This design was run with a modified .lib file in place of the original IHP SG13G2 PDK's. Gate delays, capacitances and power were changed (see the excerpt below), so these are not the results of the original IHP SG13G2. The PDK's .lef, .gds and wire RC files are unchanged.

$ cat src/rtl/pipe_skid_reg.sv
// Generic inter-stage pipeline register with valid/ready handshake, flush and an optional
// 2-entry skid buffer that makes in_ready a registered output.
module pipe_skid_reg #(
    parameter int unsigned       DATA_W      = 160,
    parameter logic [DATA_W-1:0] RST_VAL     = {DATA_W{1'b0}},
    parameter bit                SKID        = 1'b1,
    parameter bit                ZERO_BUBBLE = 1'b1
) (
    input  logic              clk,
    input  logic              rst,
    input  logic              flush,
    input  logic              in_valid,
    output logic              in_ready,
    input  logic [DATA_W-1:0] in_data,
    output logic              out_valid,
    input  logic              out_ready,
    output logic [DATA_W-1:0] out_data,
    output logic [1:0]        occupancy
);

    logic              m_v_q, m_v_d;
    logic              s_v_q, s_v_d;
    logic [DATA_W-1:0] m_d_q;
    logic [DATA_W-1:0] s_d_q;
    logic [1:0]        occ_q, occ_d;
    logic              accept;
    logic              emit;
    logic              m_load;
    logic              m_from_skid;
    logic              s_load;

    // With the skid buffer, in_ready depends only on a flop, never on out_ready.
    assign in_ready  = SKID ? !s_v_q : (!m_v_q || out_ready);
    assign accept    = in_valid && in_ready;
    assign emit      = m_v_q && out_ready;
    assign out_valid = m_v_q;
    assign out_data  = (ZERO_BUBBLE && !m_v_q) ? RST_VAL : m_d_q;
    assign occupancy = occ_q;

    always_comb begin
        m_v_d       = m_v_q;
        s_v_d       = s_v_q;
        m_load      = 1'b0;
        m_from_skid = 1'b0;
        s_load      = 1'b0;
        if (flush) begin
            m_v_d = 1'b0;
            s_v_d = 1'b0;
        end else if (!m_v_q) begin
            if (accept) begin
                m_v_d  = 1'b1;
                m_load = 1'b1;
            end
        end else if (!s_v_q) begin
            if (accept && emit) begin
                m_load = 1'b1;
            end else if (accept && SKID) begin
                s_v_d  = 1'b1;
                s_load = 1'b1;
            end else if (emit) begin
                m_v_d = 1'b0;
            end
        end else if (emit) begin
            m_from_skid = 1'b1;
            s_v_d       = 1'b0;
        end
        occ_d = {1'b0, m_v_d} + {1'b0, s_v_d};
    end

    always_ff @(posedge clk or posedge rst) begin
        if (rst) begin
            m_v_q <= 1'b0;
            s_v_q <= 1'b0;
            occ_q <= 2'd0;
        end else begin
            m_v_q <= m_v_d;
            s_v_q <= s_v_d;
            occ_q <= occ_d;
        end
    end

    // Data registers load only on real transfers so they can be clock-gated.
    always_ff @(posedge clk or posedge rst) begin
        if (rst) begin
            m_d_q <= RST_VAL;
            s_d_q <= RST_VAL;
        end else begin
            if (m_load) begin
                m_d_q <= in_data;
            end else if (m_from_skid) begin
                m_d_q <= s_d_q;
            end
            if (s_load) begin
                s_d_q <= in_data;
            end
        end
    end

endmodule

$ cat config.mk
export PLATFORM = ihp-sg13g2
export DESIGN_NAME = pipe_skid_reg
export DESIGN_NICKNAME = d
export VERILOG_FILES = /design/src/rtl/pipe_skid_reg.sv
export SDC_FILE = /design/constraint.sdc
export NUM_CORES = 1
export LEC_CHECK = 0
export ABC_CLOCK_PERIOD_IN_PS = 11300
export BUFFER_PORTS_ARGS = -buffer_cell sg13g2_buf_4
export CORE_MARGIN = 20
export CORE_UTILIZATION = 45
export CTS_CLUSTER_SIZE = 7
export DETAILED_ROUTE_END_ITERATION = 6
export LIB_FILES = /design/modified/sg13g2_stdcell_typ_1p20V_25C.lib
export PLACE_DENSITY_LB_ADDON = 0.3
export SYNTH_ARGS = -nofsm -noshare
export SYNTH_HDL_FRONTEND = slang
export SYNTH_SLANG_ARGS = --single-unit
$ cat constraint.sdc
create_clock -name clk -period 11.3 [get_ports clk]
set_input_delay 1.695 -clock clk [delete_from_list [all_inputs] [get_ports clk]]
set_output_delay 1.695 -clock clk [all_outputs]
set_load 0.005 [all_outputs]
$ cat ihp-sg13g2_excerpts/config.mk
# Excerpt of ihp-sg13g2/config.mk
# The design's config.mk overrides what is set with ?=.
export DONT_USE_CELLS += \
sg13g2_lgcp_1 \
sg13g2_sighold \
sg13g2_slgcp_1 \
sg13g2_dfrbp_2
export IO_PLACER_V ?= Metal2
export IO_PLACER_H ?= Metal3
export MIN_ROUTING_LAYER    ?= Metal2
export MAX_ROUTING_LAYER    ?= Metal5
$ cat ihp-sg13g2_excerpts/tech.lef
# Excerpt of ihp-sg13g2/lef/sg13g2_tech.lef
LAYER Metal2
  TYPE ROUTING ;
  DIRECTION VERTICAL ;
  PITCH 0.48 ;
  WIDTH 0.20 ;
END Metal2
LAYER Metal3
  TYPE ROUTING ;
  DIRECTION HORIZONTAL ;
  PITCH 0.42 ;
  WIDTH 0.20 ;
END Metal3
LAYER Metal4
  TYPE ROUTING ;
  DIRECTION VERTICAL ;
  PITCH 0.48 ;
  WIDTH 0.20 ;
END Metal4
LAYER Metal5
  TYPE ROUTING ;
  DIRECTION HORIZONTAL ;
  PITCH 0.42 ;
  WIDTH 0.20 ;
END Metal5
# Excerpt of ihp-sg13g2/lef/sg13g2_stdcell.lef
SITE CoreSite
  CLASS CORE ;
  SIZE 0.48 BY 3.78 ;
END CoreSite
$ cat ihp-sg13g2_excerpts/setRC.tcl
# Excerpt of ihp-sg13g2/setRC.tcl
# kohm/um and pF/um, for estimates until the routed wires are extracted.
set_layer_rc -layer Metal2 -resistance 2.53519E-03 -capacitance 1.69121E-04
set_layer_rc -layer Metal3 -resistance 1.54329E-03 -capacitance 1.82832E-04
set_layer_rc -layer Metal4 -resistance 6.31424E-04 -capacitance 1.66454E-04
set_layer_rc -layer Metal5 -resistance 6.84051E-04 -capacitance 8.57431E-05
set_wire_rc -signal -resistance 2.07259E-03 -capacitance 1.73072E-04
set_wire_rc -clock -resistance 2.48603E-03 -capacitance 1.44812E-04
$ cat ihp-sg13g2_excerpts/modified/cells.lib
/* modified .lib: these are not the original PDK's values */
/* An excerpt, not the whole library; the values are the modified ones that the flow read. Cells:
   for some kinds of gate, the type with the most instances after synthesis of the first run. It
   also covers part of the worst setup path after layout of the first run. Delay tables are given
   for some arcs of that path, cut to the rows and columns near its slews and loads. Where several
   tables fit an arc's edges, the slowest sets its delay; tables that set no delay on this path are
   left out. The other tables are samples, cut to their first index points. Everything else is left
   out. */
/* /design/modified/sg13g2_stdcell_typ_1p20V_25C.lib (modified) */
library (sg13g2_stdcell_typ_1p20V_25C) {
  delay_model : table_lookup;
  capacitive_load_unit (1,pf);
  leakage_power_unit : "1pW";
  time_unit : "1ns";
  voltage_unit : "1V";
  nom_voltage : 1.2;
  power_lut_template (POWER_7x7ds1) {
    variable_1 : input_transition_time;
    variable_2 : total_output_net_capacitance;
  }
  lu_table_template (TIMING_DELAY_7x7ds1) {
    variable_1 : input_net_transition;
    variable_2 : total_output_net_capacitance;
  }
  power_lut_template (passive_POWER_7x1ds1) {
    variable_1 : input_transition_time;
  }
  cell (sg13g2_a221oi_1) {
    area : 14.5152;
    cell_leakage_power : 105.764;
    pin (Y) {
      direction : "output";
      function : "!((A1*A2)+(B1*B2)+C1)";
      timing () {
        related_pin : "A1";
        timing_sense : negative_unate;
        timing_type : combinational;
        cell_rise (TIMING_DELAY_7x7ds1) {
          index_1 ("0.0186, 0.0966");
          index_2 ("0.001, 0.0234, 0.039");
          values ( \
            "0.128148, 0.36882, 0.533905", \
            "0.162164, 0.40536, 0.570856" \
          );
        }
      }
    }
    pin (A1) {
      direction : "input";
      capacitance : 0.00216558;
    }
    pin (A2) {
      direction : "input";
      capacitance : 0.0021918;
    }
    pin (B1) {
      direction : "input";
      capacitance : 0.00213491;
    }
    pin (B2) {
      direction : "input";
      capacitance : 0.00220503;
    }
    pin (C1) {
      direction : "input";
      capacitance : 0.00208481;
    }
  }
  cell (sg13g2_and2_1) {
    area : 9.072;
    cell_leakage_power : 92.1987;
    pin (X) {
      direction : "output";
      function : "(A*B)";
      timing () {
        related_pin : "A";
        timing_sense : positive_unate;
        timing_type : combinational;
        cell_rise (TIMING_DELAY_7x7ds1) {
          index_1 ("0.0186, 0.0966");
          index_2 ("0.001, 0.0234, 0.039");
          values ( \
            "0.0689494, 0.140485, 0.185936", \
            "0.102427, 0.174975, 0.220347" \
          );
        }
      }
      internal_power () {
        related_pin : "B";
        rise_power (POWER_7x7ds1) {
          index_1 ("0.0186, 0.0966");
          index_2 ("0.001, 0.0234, 0.039");
          values ( \
            "0.00508562, 0.00534755, 0.00534908", \
            "0.00492517, 0.00515965, 0.00522234" \
          );
        }
      }
    }
    pin (A) {
      direction : "input";
      capacitance : 0.00264426;
    }
    pin (B) {
      direction : "input";
      capacitance : 0.00263756;
    }
  }
  cell (sg13g2_buf_1) {
    area : 7.2576;
    pin (X) {
      direction : "output";
      function : "A";
      timing () {
        related_pin : "A";
        timing_sense : positive_unate;
        timing_type : combinational;
        cell_rise (TIMING_DELAY_7x7ds1) {
          index_1 ("0.0966, 0.174, 0.3294, 0.6408");
          index_2 ("0.001, 0.0234, 0.039, 0.0648");
          values ( \
            "0.0813148, 0.146243, 0.189017, 0.259396", \
            "0.101712, 0.167363, 0.210056, 0.280553", \
            "0.13025, 0.19865, 0.241262, 0.311441", \
            "0.168615, 0.244028, 0.286275, 0.356364" \
          );
        }
      }
    }
    pin (A) {
      direction : "input";
      capacitance : 0.00215022;
    }
  }
  cell (sg13g2_buf_4) {
    area : 14.5152;
    pin (X) {
      direction : "output";
      function : "A";
      timing () {
        related_pin : "A";
        timing_sense : positive_unate;
        timing_type : combinational;
        cell_rise (TIMING_DELAY_7x7ds1) {
          index_1 ("0.0186, 0.0966");
          index_2 ("0.001, 0.0936");
          values ( \
            "0.0694454, 0.143543", \
            "0.110311, 0.185567" \
          );
        }
      }
    }
    pin (A) {
      direction : "input";
      capacitance : 0.00351704;
    }
  }
  cell (sg13g2_buf_8) {
    area : 23.5872;
    cell_leakage_power : 505.664;
    pin (X) {
      direction : "output";
      function : "A";
    }
    pin (A) {
      direction : "input";
      capacitance : 0.00813749;
    }
  }
  cell (sg13g2_dfrbpq_1) {
    area : 48.9888;
    cell_leakage_power : 505.411;
    pin (Q) {
      direction : "output";
      function : "IQ";
      timing () {
        related_pin : "CLK";
        timing_sense : non_unate;
        timing_type : rising_edge;
        cell_rise (TIMING_DELAY_7x7ds1) {
          index_1 ("0.0186, 0.0966");
          index_2 ("0.001, 0.0234");
          values ( \
            "0.173506, 0.245927", \
            "0.21521, 0.288269" \
          );
        }
      }
    }
    pin (CLK) {
      direction : "input";
      capacitance : 0.00221574;
      internal_power () {
        rise_power (passive_POWER_7x1ds1) {
          index_1 ("0.0186, 0.0966, 0.174");
          values ( \
            "0.00751182, 0.00724914, 0.00726709" \
          );
        }
      }
    }
    pin (D) {
      direction : "input";
      capacitance : 0.0011357;
    }
    pin (RESET_B) {
      direction : "input";
      capacitance : 0.00406933;
    }
    ff (IQ,IQN) {
      clear : "RESET_B'";
      clocked_on : "CLK";
      next_state : "D";
    }
  }
  cell (sg13g2_inv_4) {
    area : 10.8864;
    cell_leakage_power : 244.333;
    pin (Y) {
      direction : "output";
      function : "!(A)";
      timing () {
        related_pin : "A";
        timing_sense : negative_unate;
        timing_type : combinational;
        cell_rise (TIMING_DELAY_7x7ds1) {
          index_1 ("0.0186, 0.0966, 0.174");
          index_2 ("0.001, 0.0936, 0.156");
          values ( \
            "0.0277386, 0.14012, 0.212175", \
            "0.0515696, 0.210528, 0.285371", \
            "0.0630317, 0.266164, 0.350003" \
          );
        }
      }
    }
    pin (A) {
      direction : "input";
      capacitance : 0.00864025;
    }
  }
  cell (sg13g2_mux2_1) {
    area : 18.144;
    cell_leakage_power : 201.998;
    pin (X) {
      direction : "output";
      function : "(!S*A0)+(S*A1)";
      timing () {
        related_pin : "A0";
        timing_sense : positive_unate;
        timing_type : combinational;
        cell_fall (TIMING_DELAY_7x7ds1) {
          index_1 ("0.0186, 0.0966");
          index_2 ("0.001, 0.0234");
          values ( \
            "0.153553, 0.271153", \
            "0.203477, 0.3228" \
          );
        }
      }
      timing () {
        related_pin : "S";
        timing_sense : negative_unate;
        timing_type : combinational;
        when : "(A0 * !A1)";
        cell_fall (TIMING_DELAY_7x7ds1) {
          index_1 ("0.174, 0.3294");
          index_2 ("0.001, 0.0234, 0.039");
          values ( \
            "0.30536, 0.409462, 0.466971", \
            "0.353576, 0.457826, 0.515176" \
          );
        }
      }
      internal_power () {
        related_pin : "S";
        rise_power (POWER_7x7ds1) {
          index_1 ("0.0186, 0.0966, 0.174");
          index_2 ("0.001, 0.0234");
          values ( \
            "0.0084414, 0.00879535", \
            "0.00835645, 0.00869246", \
            "0.00832743, 0.0085976" \
          );
        }
      }
    }
    pin (A0) {
      direction : "input";
      capacitance : 0.00291958;
    }
    pin (A1) {
      direction : "input";
      capacitance : 0.00302884;
    }
    pin (S) {
      direction : "input";
      capacitance : 0.00530283;
    }
  }
  cell (sg13g2_nand2_1) {
    area : 7.2576;
    cell_leakage_power : 75.5584;
    pin (Y) {
      direction : "output";
      function : "!(A*B)";
      timing () {
        related_pin : "B";
        timing_sense : negative_unate;
        timing_type : combinational;
        cell_fall (TIMING_DELAY_7x7ds1) {
          index_1 ("0.0186, 0.0966");
          index_2 ("0.001, 0.0234");
          values ( \
            "0.0364633, 0.133302", \
            "0.0620822, 0.171662" \
          );
        }
      }
    }
    pin (A) {
      direction : "input";
      capacitance : 0.00253962;
    }
    pin (B) {
      direction : "input";
      capacitance : 0.00262075;
    }
  }
  cell (sg13g2_nor3_2) {
    area : 16.3296;
    cell_leakage_power : 207.995;
    pin (Y) {
      direction : "output";
      function : "!(A+B+C)";
      timing () {
        related_pin : "C";
        timing_sense : negative_unate;
        timing_type : combinational;
        cell_rise (TIMING_DELAY_7x7ds1) {
          index_1 ("0.0186, 0.0966, 0.174");
          index_2 ("0.001, 0.0468, 0.078");
          values ( \
            "0.043057, 0.235779, 0.363406", \
            "0.0646605, 0.26304, 0.391334", \
            "0.0779257, 0.291507, 0.419747" \
          );
        }
      }
    }
    pin (A) {
      direction : "input";
      capacitance : 0.00512612;
    }
    pin (B) {
      direction : "input";
      capacitance : 0.0051191;
    }
    pin (C) {
      direction : "input";
      capacitance : 0.00495895;
    }
  }
  cell (sg13g2_xor2_1) {
    area : 14.5152;
    cell_leakage_power : 144.157;
    pin (X) {
      direction : "output";
      function : "(A^B)";
      timing () {
        related_pin : "A";
        timing_sense : non_unate;
        timing_type : combinational;
        cell_rise (TIMING_DELAY_7x7ds1) {
          index_1 ("0.0186, 0.0966");
          index_2 ("0.001, 0.0234");
          values ( \
            "0.0922001, 0.299347", \
            "0.137123, 0.351314" \
          );
        }
      }
    }
    pin (A) {
      direction : "input";
      capacitance : 0.00511329;
    }
    pin (B) {
      direction : "input";
      capacitance : 0.00457069;
    }
  }
}
The following results are with the modified .lib, not the original.
Yosys cells after proc, flatten, opt, wreduce, memory -nomap -nowiden. Index checks and enable logic that the tools add are counted.

Input port bits: 165. Flip-flop bits (word level): 324.

Add/sub/neg operators: 1. Reductions and logical operators: 5. Multiplexer cells: 25.

Operators by type and width (count): two-way mux 160 bit (3); two-way mux 1 bit (22); logical AND 1 bit (3); adder 1 x 1 -> 2 bit (1); nonzero test 2 bit (1); logical NOT 1 bit (1).

Longest topological paths before layout. Gate-level depths: netlist of the first run.

Word-level depth: 8. Mapped depth: 7.

Worst setup path after synthesis of the first run. No wires, ideal clock.

Path kind: input-to-reg. From: input port flush. To: register m_d_q[0]. Arrival time: 2541 ps. Path slack: 8617 ps. Buffers on the path: 3. Stages: 6. Library setup time: 142 ps. Cells stage by stage: buf_2 > nor3_2 > buf_8 > buf_8 > mux2_1 > mux2_1.

Cells in the longest elaborated chain, start to end: 2. Elaborated cells between the ends (all ways): 4. Classes of those cells: mux (3); reduce/logical (1).

Ends and longest elaborated chain: start: declaration (line 11) `input logic flush,`; two-way mux 1 bit (line 46) `if (flush) begin`; two-way mux 160 bit / nonzero test 2 bit (equally long branches); end signal: assignment (line 89) `m_d_q <= in_data;`; end signal: assignment (line 91) `m_d_q <= s_d_q;`; end: declaration (line 23) `logic [DATA_W-1:0] m_d_q;`.

Parallel ways exist; a longest one is shown, timed or not. A chain may end at the register's enable or synchronous reset.

Worst setup path after layout of the first run.
From: input port out_ready. To: register m_d_q[158].

Cells in the longest elaborated chain, start to end: 7. Elaborated cells between the ends (all ways): 12. Classes of those cells: mux (9); reduce/logical (3).

Ends and longest elaborated chain: start: declaration (line 16) `input logic out_ready,`; logical AND 1 bit (*) (line 35) `assign emit = m_v_q && out_ready;`; logical AND 1 bit (line 55) `if (accept && emit) begin`; two-way mux 1 bit (line 55); two-way mux 1 bit (line 54) `end else if (!s_v_q) begin`; two-way mux 1 bit (line 49) `end else if (!m_v_q) begin`; two-way mux 1 bit (line 46); two-way mux 160 bit / nonzero test 2 bit (equally long branches).

Mark *: on every way between the ends. The rest lies on a longest branch, timed or not.

Use of the excerpt's cells after synthesis of the first run.
Instances and area: mux2_1 (count 480, area of all instances 8709.1 um2); dfrbpq_1 (count 324, area of all instances 15872.4 um2); and2_1 (count 161, area of all instances 1460.6 um2); buf_8 (count 37, area of all instances 872.7 um2); buf_1 (count 18, area of all instances 130.6 um2); nor3_2 (count 2, area of all instances 32.7 um2); buf_4 (count 2, area of all instances 29.0 um2); inv_4 (count 2, area of all instances 21.8 um2); nand2_1 (count 2, area of all instances 14.5 um2); a221oi_1 (count 1, area of all instances 14.5 um2); xor2_1 (count 1, area of all instances 14.5 um2); types not in the excerpt (7) (count 23, area of all instances 221.4 um2); all cells (count 1053, area of all instances 27393.8 um2).

Worst setup path after layout of the first run, arc by arc. With extracted wires. A load is pins plus wire; the timer also models wire resistance, so a delay can differ from the table's value at that load.

Path kind: input-to-reg. Arrival at the input port: 1.6950 ns.

Arcs: buf_4 (pins A to X, transitions rise to rise, input wire delay 0.0000 ns, input slew 0.0001 ns, output load 0.0191 pF, cell delay 0.0741 ns); nand2_1 (pins B to Y, transitions rise to fall, input wire delay 0.0002 ns, input slew 0.0338 ns, output load 0.0053 pF, cell delay 0.0603 ns); nor3_2 (pins C to Y, transitions fall to rise, input wire delay 0.0000 ns, input slew 0.0685 ns, output load 0.0409 pF, cell delay 0.2272 ns); buf_1 (pins A to X, transitions rise to rise, input wire delay 0.0012 ns, input slew 0.2632 ns, output load 0.0485 pF, cell delay 0.2529 ns); buf_1 (pins A to X, transitions rise to rise, input wire delay 0.0015 ns, input slew 0.1988 ns, output load 0.0376 pF, cell delay 0.2109 ns); buf_1 (pins A to X, transitions rise to rise, input wire delay 0.0006 ns, input slew 0.1559 ns, output load 0.0454 pF, cell delay 0.2222 ns); buf_1 (pins A to X, transitions rise to rise, input wire delay 0.0006 ns, input slew 0.1861 ns, output load 0.0579 pF, cell delay 0.2634 ns); buf_1 (pins A to X, transitions rise to rise, input wire delay 0.0009 ns, input slew 0.2352 ns, output load 0.0477 pF, cell delay 0.2456 ns); buf_1 (pins A to X, transitions rise to rise, input wire delay 0.0007 ns, input slew 0.1955 ns, output load 0.0424 pF, cell delay 0.2231 ns); mux2_1 (pins S to X, transitions rise to fall, input wire delay 0.0008 ns, input slew 0.1746 ns, output load 0.0045 pF, cell delay 0.3218 ns); mux2_1 (pins A0 to X, transitions fall to fall, input wire delay 0.0000 ns, input slew 0.0614 ns, output load 0.0029 pF, cell delay 0.1911 ns).

Arrival time: 3.9944 ns. Data required time: 11.4576 ns. Path slack: 7.4632 ns.

The following results are with the modified .lib, not the original.
==> impl_metrics.py, run 1 <==
metrics = {
    "run_status": {
        "status": "complete, no violations",
    },
    "sta": {
        "skew_ps": 6.47,
        "worstMarginPinSlew_ps": 397,
        "fmax_mhz": 261,
        "hold_viol_final": 0,
        "finalSetupViolCount": 0,
        "relSlewSlack": 0.842,
        "period_needed_ps": 3840,
        "drv_fanout": 0,
        "post-route-period-util": 0.340,
        "drv_slew": 0,
        "finalSetupTns_ps": 0,
        "rsz0062_at_grt": "no",
    },
    "synthesis": {
        "netlist_top_cells_area": "dfrbpq_1 58%, mux2_1 32%, and2_1 5.3%",
        "synthCells": 1053,
        "synth_warnings": 1,
        "syn-num-nets": 1218,
        "seq_area_frac_synth": 0.579,
        "syn_area_mm2": 0.0274,
        "synth_top_area_frac": 0.579,
        "ys_ff_latch": 324,
        "synth_area_leader_cell": "dfrbpq_1",
        "synth_cell_types": 18,
        "syn_avg_cell_area_um2": 26.0,
    },
    "final_layout": {
        "syn2layout_area_growth_pct": 25.9,
        "nNetsFinal": 1684,
        "n_antenna_cell": 0,
        "finish.utilization": 0.579,
        "drive_gt1_frac": 0.258,
        "instances_no_fill": 1519,
        "fillerInstances": 2868,
        "final_common_cell": "mux2_1",
        "ff_latch_area_mm2": 0.0159,
        "final_cell_mix": "480 x mux2_1, 328 x buf_4, 324 x dfrbpq_1, 161 x and2_1, 154 x buf_1",
        "multi_input_area_mm2": 0.0103,
    },
    "routing": {
        "first_pass_iters": 4,
        "vias_per_cell": 6.03,
        "drt-initial-drc-count": 282,
        "drcViolationCount": 0,
        "detail_route.wirelength_um": 53300,
        "via_count": 9158,
        "detail_route.wl_per_cell_um": 35.1,
        "antenna_left": 0,
    },
    "place": {
        "port_buffers": 328,
        "dp_hpwl_um": 42700,
        "place.gp.congestion": 0.567,
        "place_inst": 1461,
    },
    "cts": {
        "cts_tree": "built",
        "htree_levels": 3,
        "clkSinkCount": 324,
        "clock_path_buffers": 3,
        "ctsResizeCount": 0,
        "cts.reportedPaths.clkPinSlew_ps": 20,
        "insertion_delay_ps": 300,
        "cts_post_setup_buffers_inserted": 0,
        "cts_hold_buf": 0,
        "numCtsBuffers": 56,
        "root_buffer": "buf_8",
    },
    "floorplan": {
        "die_h_um": 287,
        "core_area_mm2": 0.0596,
        "die_w_um": 287,
        "nWellTaps": 0,
        "num_rows": 64,
        "initial_utilization": 0.460,
        "die_area_mm2": 0.0822,
        "pin_count": 329,
    },
    "global_route": {
        "gr-total-overflow": 0,
        "grt_pass1_vias": 10700,
        "grt_antenna_before_repair": 0,
        "grt_pass1_wl_um": 80000,
        "grt_max_degree": 9,
        "grt_use_total": 0.0836,
    },
    "setup_path": {
        "critPathKind": "in2reg",
        "worstPathRequired_ps": 11460,
        "cp.arrival_ps": 3990,
        "crit_path_start_kind": "input port",
        "cp-end-kind": "flip-flop",
        "critPathMaxFanout": 8,
    },
    "job": {
        "maxCapViolations": 0,
    },
    "power_and_ir_drop": {
        "leakage_nw": 1850,
        "ir_drop_mv": 0.852,
        "power_w": 0.00268,
        "power_density_mw_per_mm2": 77.6,
    },
    "hold_path": {
        "hold_class": "reg2reg",
    },
}
-- sequential cells by signal, indices dropped and copies added, names as in the netlist --
signal	cells
m_d_q	160
occupancy	2
out_valid	1
s_d_q	160
s_v_q	1
-- cell families (layout without fill, tap and decap cells) --
logic type	after synthesis	in the layout	synth area share
multiplexers	480	480	0.318
AO/OA/AOI/OAI	3	3	0.00132
XOR/XNOR	1	1	0.000530
flip-flops	324	324	0.579
AND/OR/NAND/NOR	168	168	0.0565
buffers and inverters	77	543	0.0443
-- synth_stat cells --
library cell	instances
xor2_1	1
buf_4	2
a21oi_1	1
nand2_2	1
dfrbpq_1	324
inv_1	1
and2_1	161
buf_8	37
a221oi_1	1
nor3_2	2
nor4_2	1
nand2_1	2
buf_1	18
nor2_1	1
inv_4	2
buf_2	17
mux2_1	480
a21o_1	1
-- critical path: stages --
cell	delay, ps
buf_4	70
nand2_1	60
nor3_2	230
buf_1	250
buf_1	210
buf_1	220
buf_1	260
buf_1	250
buf_1	220
mux2_1	320
mux2_1	190
-- worst paths after layout --
kind                                        startpoint                endpoint  slack [ps]  cells past startpoint
min in group asynchronous                          rst   s_d_q[64]$_DFFE_PP0P_        1850                      2
worst min-delay path            s_d_q[122]$_DFFE_PP0P_  s_d_q[122]$_DFFE_PP0P_         400                      1
worst max register to register     out_valid$_DFF_PP0_  m_d_q[158]$_DFFE_PP0P_        8610                     10
worst min register to register  s_d_q[122]$_DFFE_PP0P_  s_d_q[122]$_DFFE_PP0P_         400                      1
worst max-delay path                         out_ready  m_d_q[158]$_DFFE_PP0P_        7460                     11
max in group asynchronous                          rst  s_d_q[129]$_DFFE_PP0P_        8040                      9
-- metrics by stage --
step / setup slack, ps / area (um2) / hold slack [ps]
after floorplan: 2010 / 27400 / 386
after global placement: 7170 / 32100 / 398
after detailed placement: 7110 / 32100 / 401
after CTS: 7440 / 34500 / 409
after global routing: 7280 / 34500 / 415
final: 7460 / 34500 / 404
-- routing by layer --
metal	wire [um]	track usage	share of wire	vias to the layer above
Metal1	-	-	-	4893
Metal2	27200	0.192	0.51	4232
Metal3	26000	0.146	0.49	31
Metal4	210	0.000368	0.0039	2
Metal5	1	0	0.000019	-
-- area by class of cell --
class	instances	share of cell area
sequential	324	0.460
multi-input combinational	652	0.299
timing repair buffer	482	0.170
clock buffer	57	0.0693
inverter	3	0.000789
clock inverter	1	0.000316
-- report_power, final --
group,switching (W),internal (W),total [W]
Clock,0.000304,0.000585,0.000890
Sequential,0.000105,0.00130,0.00140
Combinational,0.000123,0.000259,0.000382
(Power assumes the default switching activity.)
==> run 2, diff against run 1 <==
ABC_CLOCK_PERIOD_IN_PS = 3410   (was 11300)
clock period = 3.41 ns   (was 11.3 ns; I/O delays follow)
The following results are with the modified .lib, not the original.
==> run 2 against run 1 <==
  * Non-clock buffer count grew 8
  * Clock power grew to 3.3 times the previous value
  * Global-route usage grew 0.076 points
  * Critical path type is now reg2out
  * Final area grew 0.21%
  * Core utilization grew 0.12 points
  * Register-to-register slack lost 7200 ps
  * First-iteration DRC count grew 6.7%
  * Hold slack is essentially flat
  * Wire length grew 1.1%
  * Clock skew grew 2.1 ps
==> impl_metrics.py, run 2 (same netlist as run 1, synthesis figures left out) <==
metrics = {
    "power_and_ir_drop": {
        "p_comb_frac": 0.143,
        "pwr-share-clk": 0.333,
        "p_sw_frac": 0.199,
        "power_density_mw_per_mm2": 257,
        "leakage_nw": 1850,
        "p_sw_w": 0.00176,
        "internal_power_w": 0.00710,
        "seqPwrFrac": 0.524,
        "ir_drop_mv": 2.60,
    },
    "sta": {
        "worstMarginPinSlew_ps": 371,
        "hold_viol_final": 0,
        "finalSetupViolCount": 0,
        "period_needed_ps": 2340,
        "drv_fanout": 0,
        "post-route-period-util": 0.685,
        "fmax_mhz": 428,
        "drv_slew": 0,
        "rsz0062_at_grt": "no",
        "skew_ps": 8.55,
        "relSlewSlack": 0.852,
        "finalSetupTns_ps": 0,
    },
    "hold_path": {
        "min_path_cells": 1,
        "hold_end": "s_d_q[11]$_DFFE_PP0P_",
        "hold_class": "reg2reg",
        "min_from": "s_d_q[11]$_DFFE_PP0P_",
    },
    "final_layout": {
        "finish.utilization": 0.580,
        "nNetsFinal": 1692,
        "syn2layout_area_growth_pct": 26.2,
        "final_cell_mix": "480 x mux2_1, 328 x buf_4, 324 x dfrbpq_1, 161 x and2_1, 157 x buf_1",
        "n_antenna_cell": 0,
        "drive_gt1_frac": 0.261,
        "final_common_cell": "mux2_1",
    },
    "place": {
        "dp_hpwl_um": 43100,
        "place.gp.congestion": 0.574,
        "port_buffers": 328,
    },
    "floorplan": {
        "initial_utilization": 0.460,
        "die_h_um": 287,
        "pin_count": 329,
        "num_rows": 64,
        "die_area_mm2": 0.0822,
        "die_w_um": 287,
        "nWellTaps": 0,
        "core_area_mm2": 0.0596,
    },
    "setup_path": {
        "critPathMaxFanout": 8,
        "cp-end-kind": "output port",
        "ff2ff_path_depth": 7,
        "cp.arrival_ps": 1830,
        "r2r-start": "out_valid$_DFF_PP0_",
        "critPathKind": "reg2out",
        "worstPathRequired_ps": 2900,
        "r2r_setup_slack_ps": 1410,
        "crit_path_start_kind": "flip-flop",
        "r2r_end": "m_d_q[82]$_DFFE_PP0P_",
    },
    "cts": {
        "clock_path_buffers": 3,
        "cts_tree": "built",
        "cts_post_setup_buffers_inserted": 0,
        "insertion_delay_ps": 310,
        "htree_levels": 3,
        "cts.reportedPaths.clkPinSlew_ps": 20,
        "numCtsBuffers": 56,
        "clkSinkCount": 324,
        "ctsResizeCount": 0,
        "cts_hold_buf": 0,
        "root_buffer": "buf_8",
    },
    "routing": {
        "first_pass_iters": 4,
        "drcViolationCount": 0,
        "detail_route.wl_per_cell_um": 35.3,
        "vias_per_cell": 6.03,
        "via_count": 9213,
        "detail_route.wirelength_um": 53900,
        "drt-initial-drc-count": 301,
        "antenna_left": 0,
    },
    "run_status": {
        "status": "complete, no violations",
    },
    "global_route": {
        "grt_pass1_wl_um": 80700,
        "grt_antenna_before_repair": 0,
        "grt_max_degree": 9,
        "grt_pass1_vias": 10700,
        "gr-total-overflow": 0,
        "grt_use_total": 0.0844,
    },
    "job": {
        "maxCapViolations": 0,
    },
}
-- run 2: metrics by stage --
step	hold slack (ps)	total power [W]	cells	setup WS [ps]	instance area, um2
floorplan	386	0.00539	1053	771	27400
global placement	398	0.00590	1469	1170	32200
detailed placement	401	0.00595	1469	1120	32200
CTS	382	0.00892	1527	960	34600
global route	390	0.00921	1527	850	34600
finish	405	0.00887	1527	1070	34600
-- run 2: worst max-delay path by stage --
stage | start | to | slack [ps] | cells after the start
floorplan | rst | m_d_q[0]$_DFFE_PP0P_ | 770 | 1
global placement | in_valid | s_d_q[3]$_DFFE_PP0P_ | 1170 | 8
detailed placement | in_valid | m_d_q[120]$_DFFE_PP0P_ | 1120 | 7
CTS | out_valid$_DFF_PP0_ | out_data[156] | 960 | 7
global route | out_valid$_DFF_PP0_ | out_data[3] | 850 | 7
finish | out_valid$_DFF_PP0_ | out_data[156] | 1070 | 7
-- run 2: area by class of cell --
cell class	instances	area, um2
Sequential cell	324	15900
Inverter	3	32.7
Multi-Input combinational cell	652	10300
Fill cell	2849	25000
Timing Repair Buffer	490	5950
Clock inverter	1	10.9
Clock buffer	57	2390
-- run 2: per-layer routing --
| layer | routed length (um) | track usage | part of all wire |
|---|---|---|---|
| Metal2 | 27900 | 0.196 | 0.52 |
| Metal3 | 25600 | 0.145 | 0.48 |
| Metal5 | 0 | 0 | 0 |
| Metal4 | 375 | 0.00126 | 0.0070 |
-- run 2: worst max-delay path, cell delays in order, from the launching register on --
cell	delay, ps
dfrbpq_1	310
buf_1	260
buf_1	260
buf_1	210
buf_1	130
buf_1	140
and2_1	130
buf_4	90
-- run 2: power by group through the flow --
stage | combinational [W] | sequential (W) | clock, W
2_1_floorplan | 0.000841 | 0.00454 | 0
3_3_place_gp | 0.00124 | 0.00466 | 0
4_1_cts | 0.00129 | 0.00466 | 0.00298
3_5_place_dp | 0.00128 | 0.00467 | 0
5_1_grt | 0.00139 | 0.00472 | 0.00310
6_report | 0.00127 | 0.00465 | 0.00295
==> run 3, diff against run 2 <==
ABC_CLOCK_PERIOD_IN_PS = 2000   (was 3410)
clock period = 2 ns   (was 3.41 ns; I/O delays follow)
The following results are with the modified .lib, not the original.
==> run 3 against run 2 <==
  * Via count is 0.22% higher
  * Clock-buffer cell count is the same
  * First-iteration DRC count decreased by 5.0%
  * Global-route usage shrank 0.094 points
  * Sequential share of layout area down 0.41 points
  * Register-to-register slack worse by 1100 ps
  * Critical endpoint is now out_data[154]
  * Highest routed layer unchanged
  * Total power up 71%
  * Critical path depth shrank 1
  * Final cell count grew 1.5%
  * Largest power group unchanged
  * Die area stayed put
==> impl_metrics.py, run 3 (same netlist as run 1, synthesis figures left out) <==
metrics = {
    "global_route": {
        "grt_pass1_wl_um": 79700,
        "gr-total-overflow": 0,
        "grt_pass1_vias": 10800,
        "grt_use_total": 0.0834,
        "grt_max_degree": 9,
        "grt_antenna_before_repair": 0,
    },
    "final_layout": {
        "fillerInstances": 2814,
        "nNetsFinal": 1715,
        "final_common_cell": "mux2_1",
        "multi_input_area_mm2": 0.0103,
        "final_cell_mix": "480 x mux2_1, 335 x buf_4, 324 x dfrbpq_1, 161 x and2_1, 148 x buf_1",
        "syn2layout_area_growth_pct": 27.3,
        "drive_gt1_frac": 0.277,
        "ff_latch_area_mm2": 0.0159,
        "n_antenna_cell": 0,
    },
    "floorplan": {
        "die_w_um": 287,
        "pin_count": 329,
        "core_area_mm2": 0.0596,
        "nWellTaps": 0,
        "die_h_um": 287,
        "initial_utilization": 0.460,
        "die_area_mm2": 0.0822,
        "num_rows": 64,
    },
    "routing": {
        "antenna_left": 0,
        "detail_route.wl_per_cell_um": 34.3,
        "drt-initial-drc-count": 286,
        "detail_route.wirelength_um": 53100,
        "first_pass_iters": 4,
        "drcViolationCount": 0,
        "vias_per_cell": 5.96,
        "via_count": 9233,
    },
    "place": {
        "place.gp.congestion": 0.569,
        "pre_cts_ws_ps": 236,
        "port_buffers": 328,
        "dp_hpwl_um": 42900,
    },
    "power_and_ir_drop": {
        "ir_drop_mv": 4.88,
        "leakage_nw": 1840,
        "power_density_mw_per_mm2": 434,
    },
    "cts": {
        "clock_path_buffers": 3,
        "cts_tree": "built",
        "root_buffer": "buf_8",
        "htree_levels": 3,
        "clkSinkCount": 324,
        "insertion_delay_ps": 300,
        "numCtsBuffers": 56,
        "cts.reportedPaths.clkPinSlew_ps": 20,
        "cts_hold_buf": 0,
    },
    "sta": {
        "post-route-period-util": 0.907,
        "drv_slew": 0,
        "fmax_mhz": 551,
        "relSlewSlack": 0.898,
        "holdWs_ps": 194,
        "finalSetupViolCount": 0,
        "drv_fanout": 0,
        "hold_viol_final": 0,
        "finalWorstSetupSlack_ps": 185,
        "period_needed_ps": 1810,
        "finalSetupTns_ps": 0,
        "worstMarginPinSlew_ps": 257,
        "rsz0062_at_grt": "no",
        "skew_ps": 8.52,
    },
    "setup_path": {
        "cp-end-kind": "output port",
        "worstPathRequired_ps": 1700,
        "crit_path_start_kind": "flip-flop",
        "path_cells": "buf_2 -> buf_2 -> buf_1 -> buf_1 -> and2_1 -> buf_4",
        "cpPeakStageDelay_ps": 290,
        "critPathKind": "reg2out",
        "critPathMaxFanout": 8,
        "cp.arrival_ps": 1510,
        "cpMaxStageDelayCell": "dfrbpq_1",
    },
    "hold_path": {
        "hold_class": "in2reg",
    },
    "job": {
        "maxCapViolations": 0,
    },
    "run_status": {
        "status": "complete, no violations",
    },
}
==> run 3: cell count changes in the layout (fill, tap and decap cells not counted), sizes merged <==
| cell | before | now |
|---|---|---|
| buf | 547 | 570 |
==> run 3: layer usage <==
metal / track usage / routed length, um / up-vias
Metal4: 0 / 159 / 0
Metal2: 0.189 / 26900 / 4226
Metal3: 0.148 / 26100 / 38
Metal5: 0 / 0 / -
Metal1: - / - / 4969
==> run 3: power breakdown <==
group / internal, W / total [W] / switching (W)
sequential: 0.00734 / 0.00793 / 0.000591
clock: 0.00330 / 0.00503 / 0.00172
combinational: 0.00148 / 0.00218 / 0.000698
total: 0.0121 / 0.0151 / 0.00301
==> run 3: critical path: cells and delay by family (launching register included) <==
family,cells,cell delay (ps)
buffers and inverters,5,800
DFF,1,290
and+or+nand+nor,1,130
==> run 3: worst paths after layout <==
check / start / to / slack [ps] / cells after the start
max: out_valid$_DFF_PP0_ / out_data[154] / 190 / 6
min: flush / out_valid$_DFF_PP0_ / 190 / 2
max reg2reg: out_valid$_DFF_PP0_ / m_d_q[46]$_DFFE_PP0P_ / 300 / 7
min reg2reg: s_d_q[122]$_DFFE_PP0P_ / s_d_q[122]$_DFFE_PP0P_ / 400 / 1
max in group asynchronous: rst / s_d_q[152]$_DFFE_PP0P_ / 1070 / 5
min in group asynchronous: rst / s_d_q[50]$_DFFE_PP0P_ / 260 / 2
==> run 3: repair_timing <==
action                     4_1_cts  5_1_grt
setup buffers                    0        0
setup endpoints to repair        0       15
resized for setup                0        3
==> run 3: layout make-up <==
cell class / instances / share of cell area
Clock inverter: 1 / 0.000312
Clock buffer: 57 / 0.0685
Sequential cell: 324 / 0.455
Timing Repair Buffer: 513 / 0.179
Multi-Input combinational cell: 652 / 0.296
Inverter: 3 / 0.00114
==> run 3: through the flow <==
| stage | std cells | total power (W) | utilization | area (um2) |
|---|---|---|---|---|
| 2_1_floorplan | 1053 | 0.00916 | - | 27400 |
| 3_3_place_gp | 1492 | 0.0101 | 0.545 | 32500 |
| 3_5_place_dp | 1492 | 0.0102 | 0.545 | 32500 |
| 4_1_cts | 1550 | 0.0152 | 0.585 | 34900 |
| 5_1_grt | 1550 | 0.0157 | 0.585 | 34900 |
| 6_report | 1550 | 0.0151 | 0.585 | 34900 |
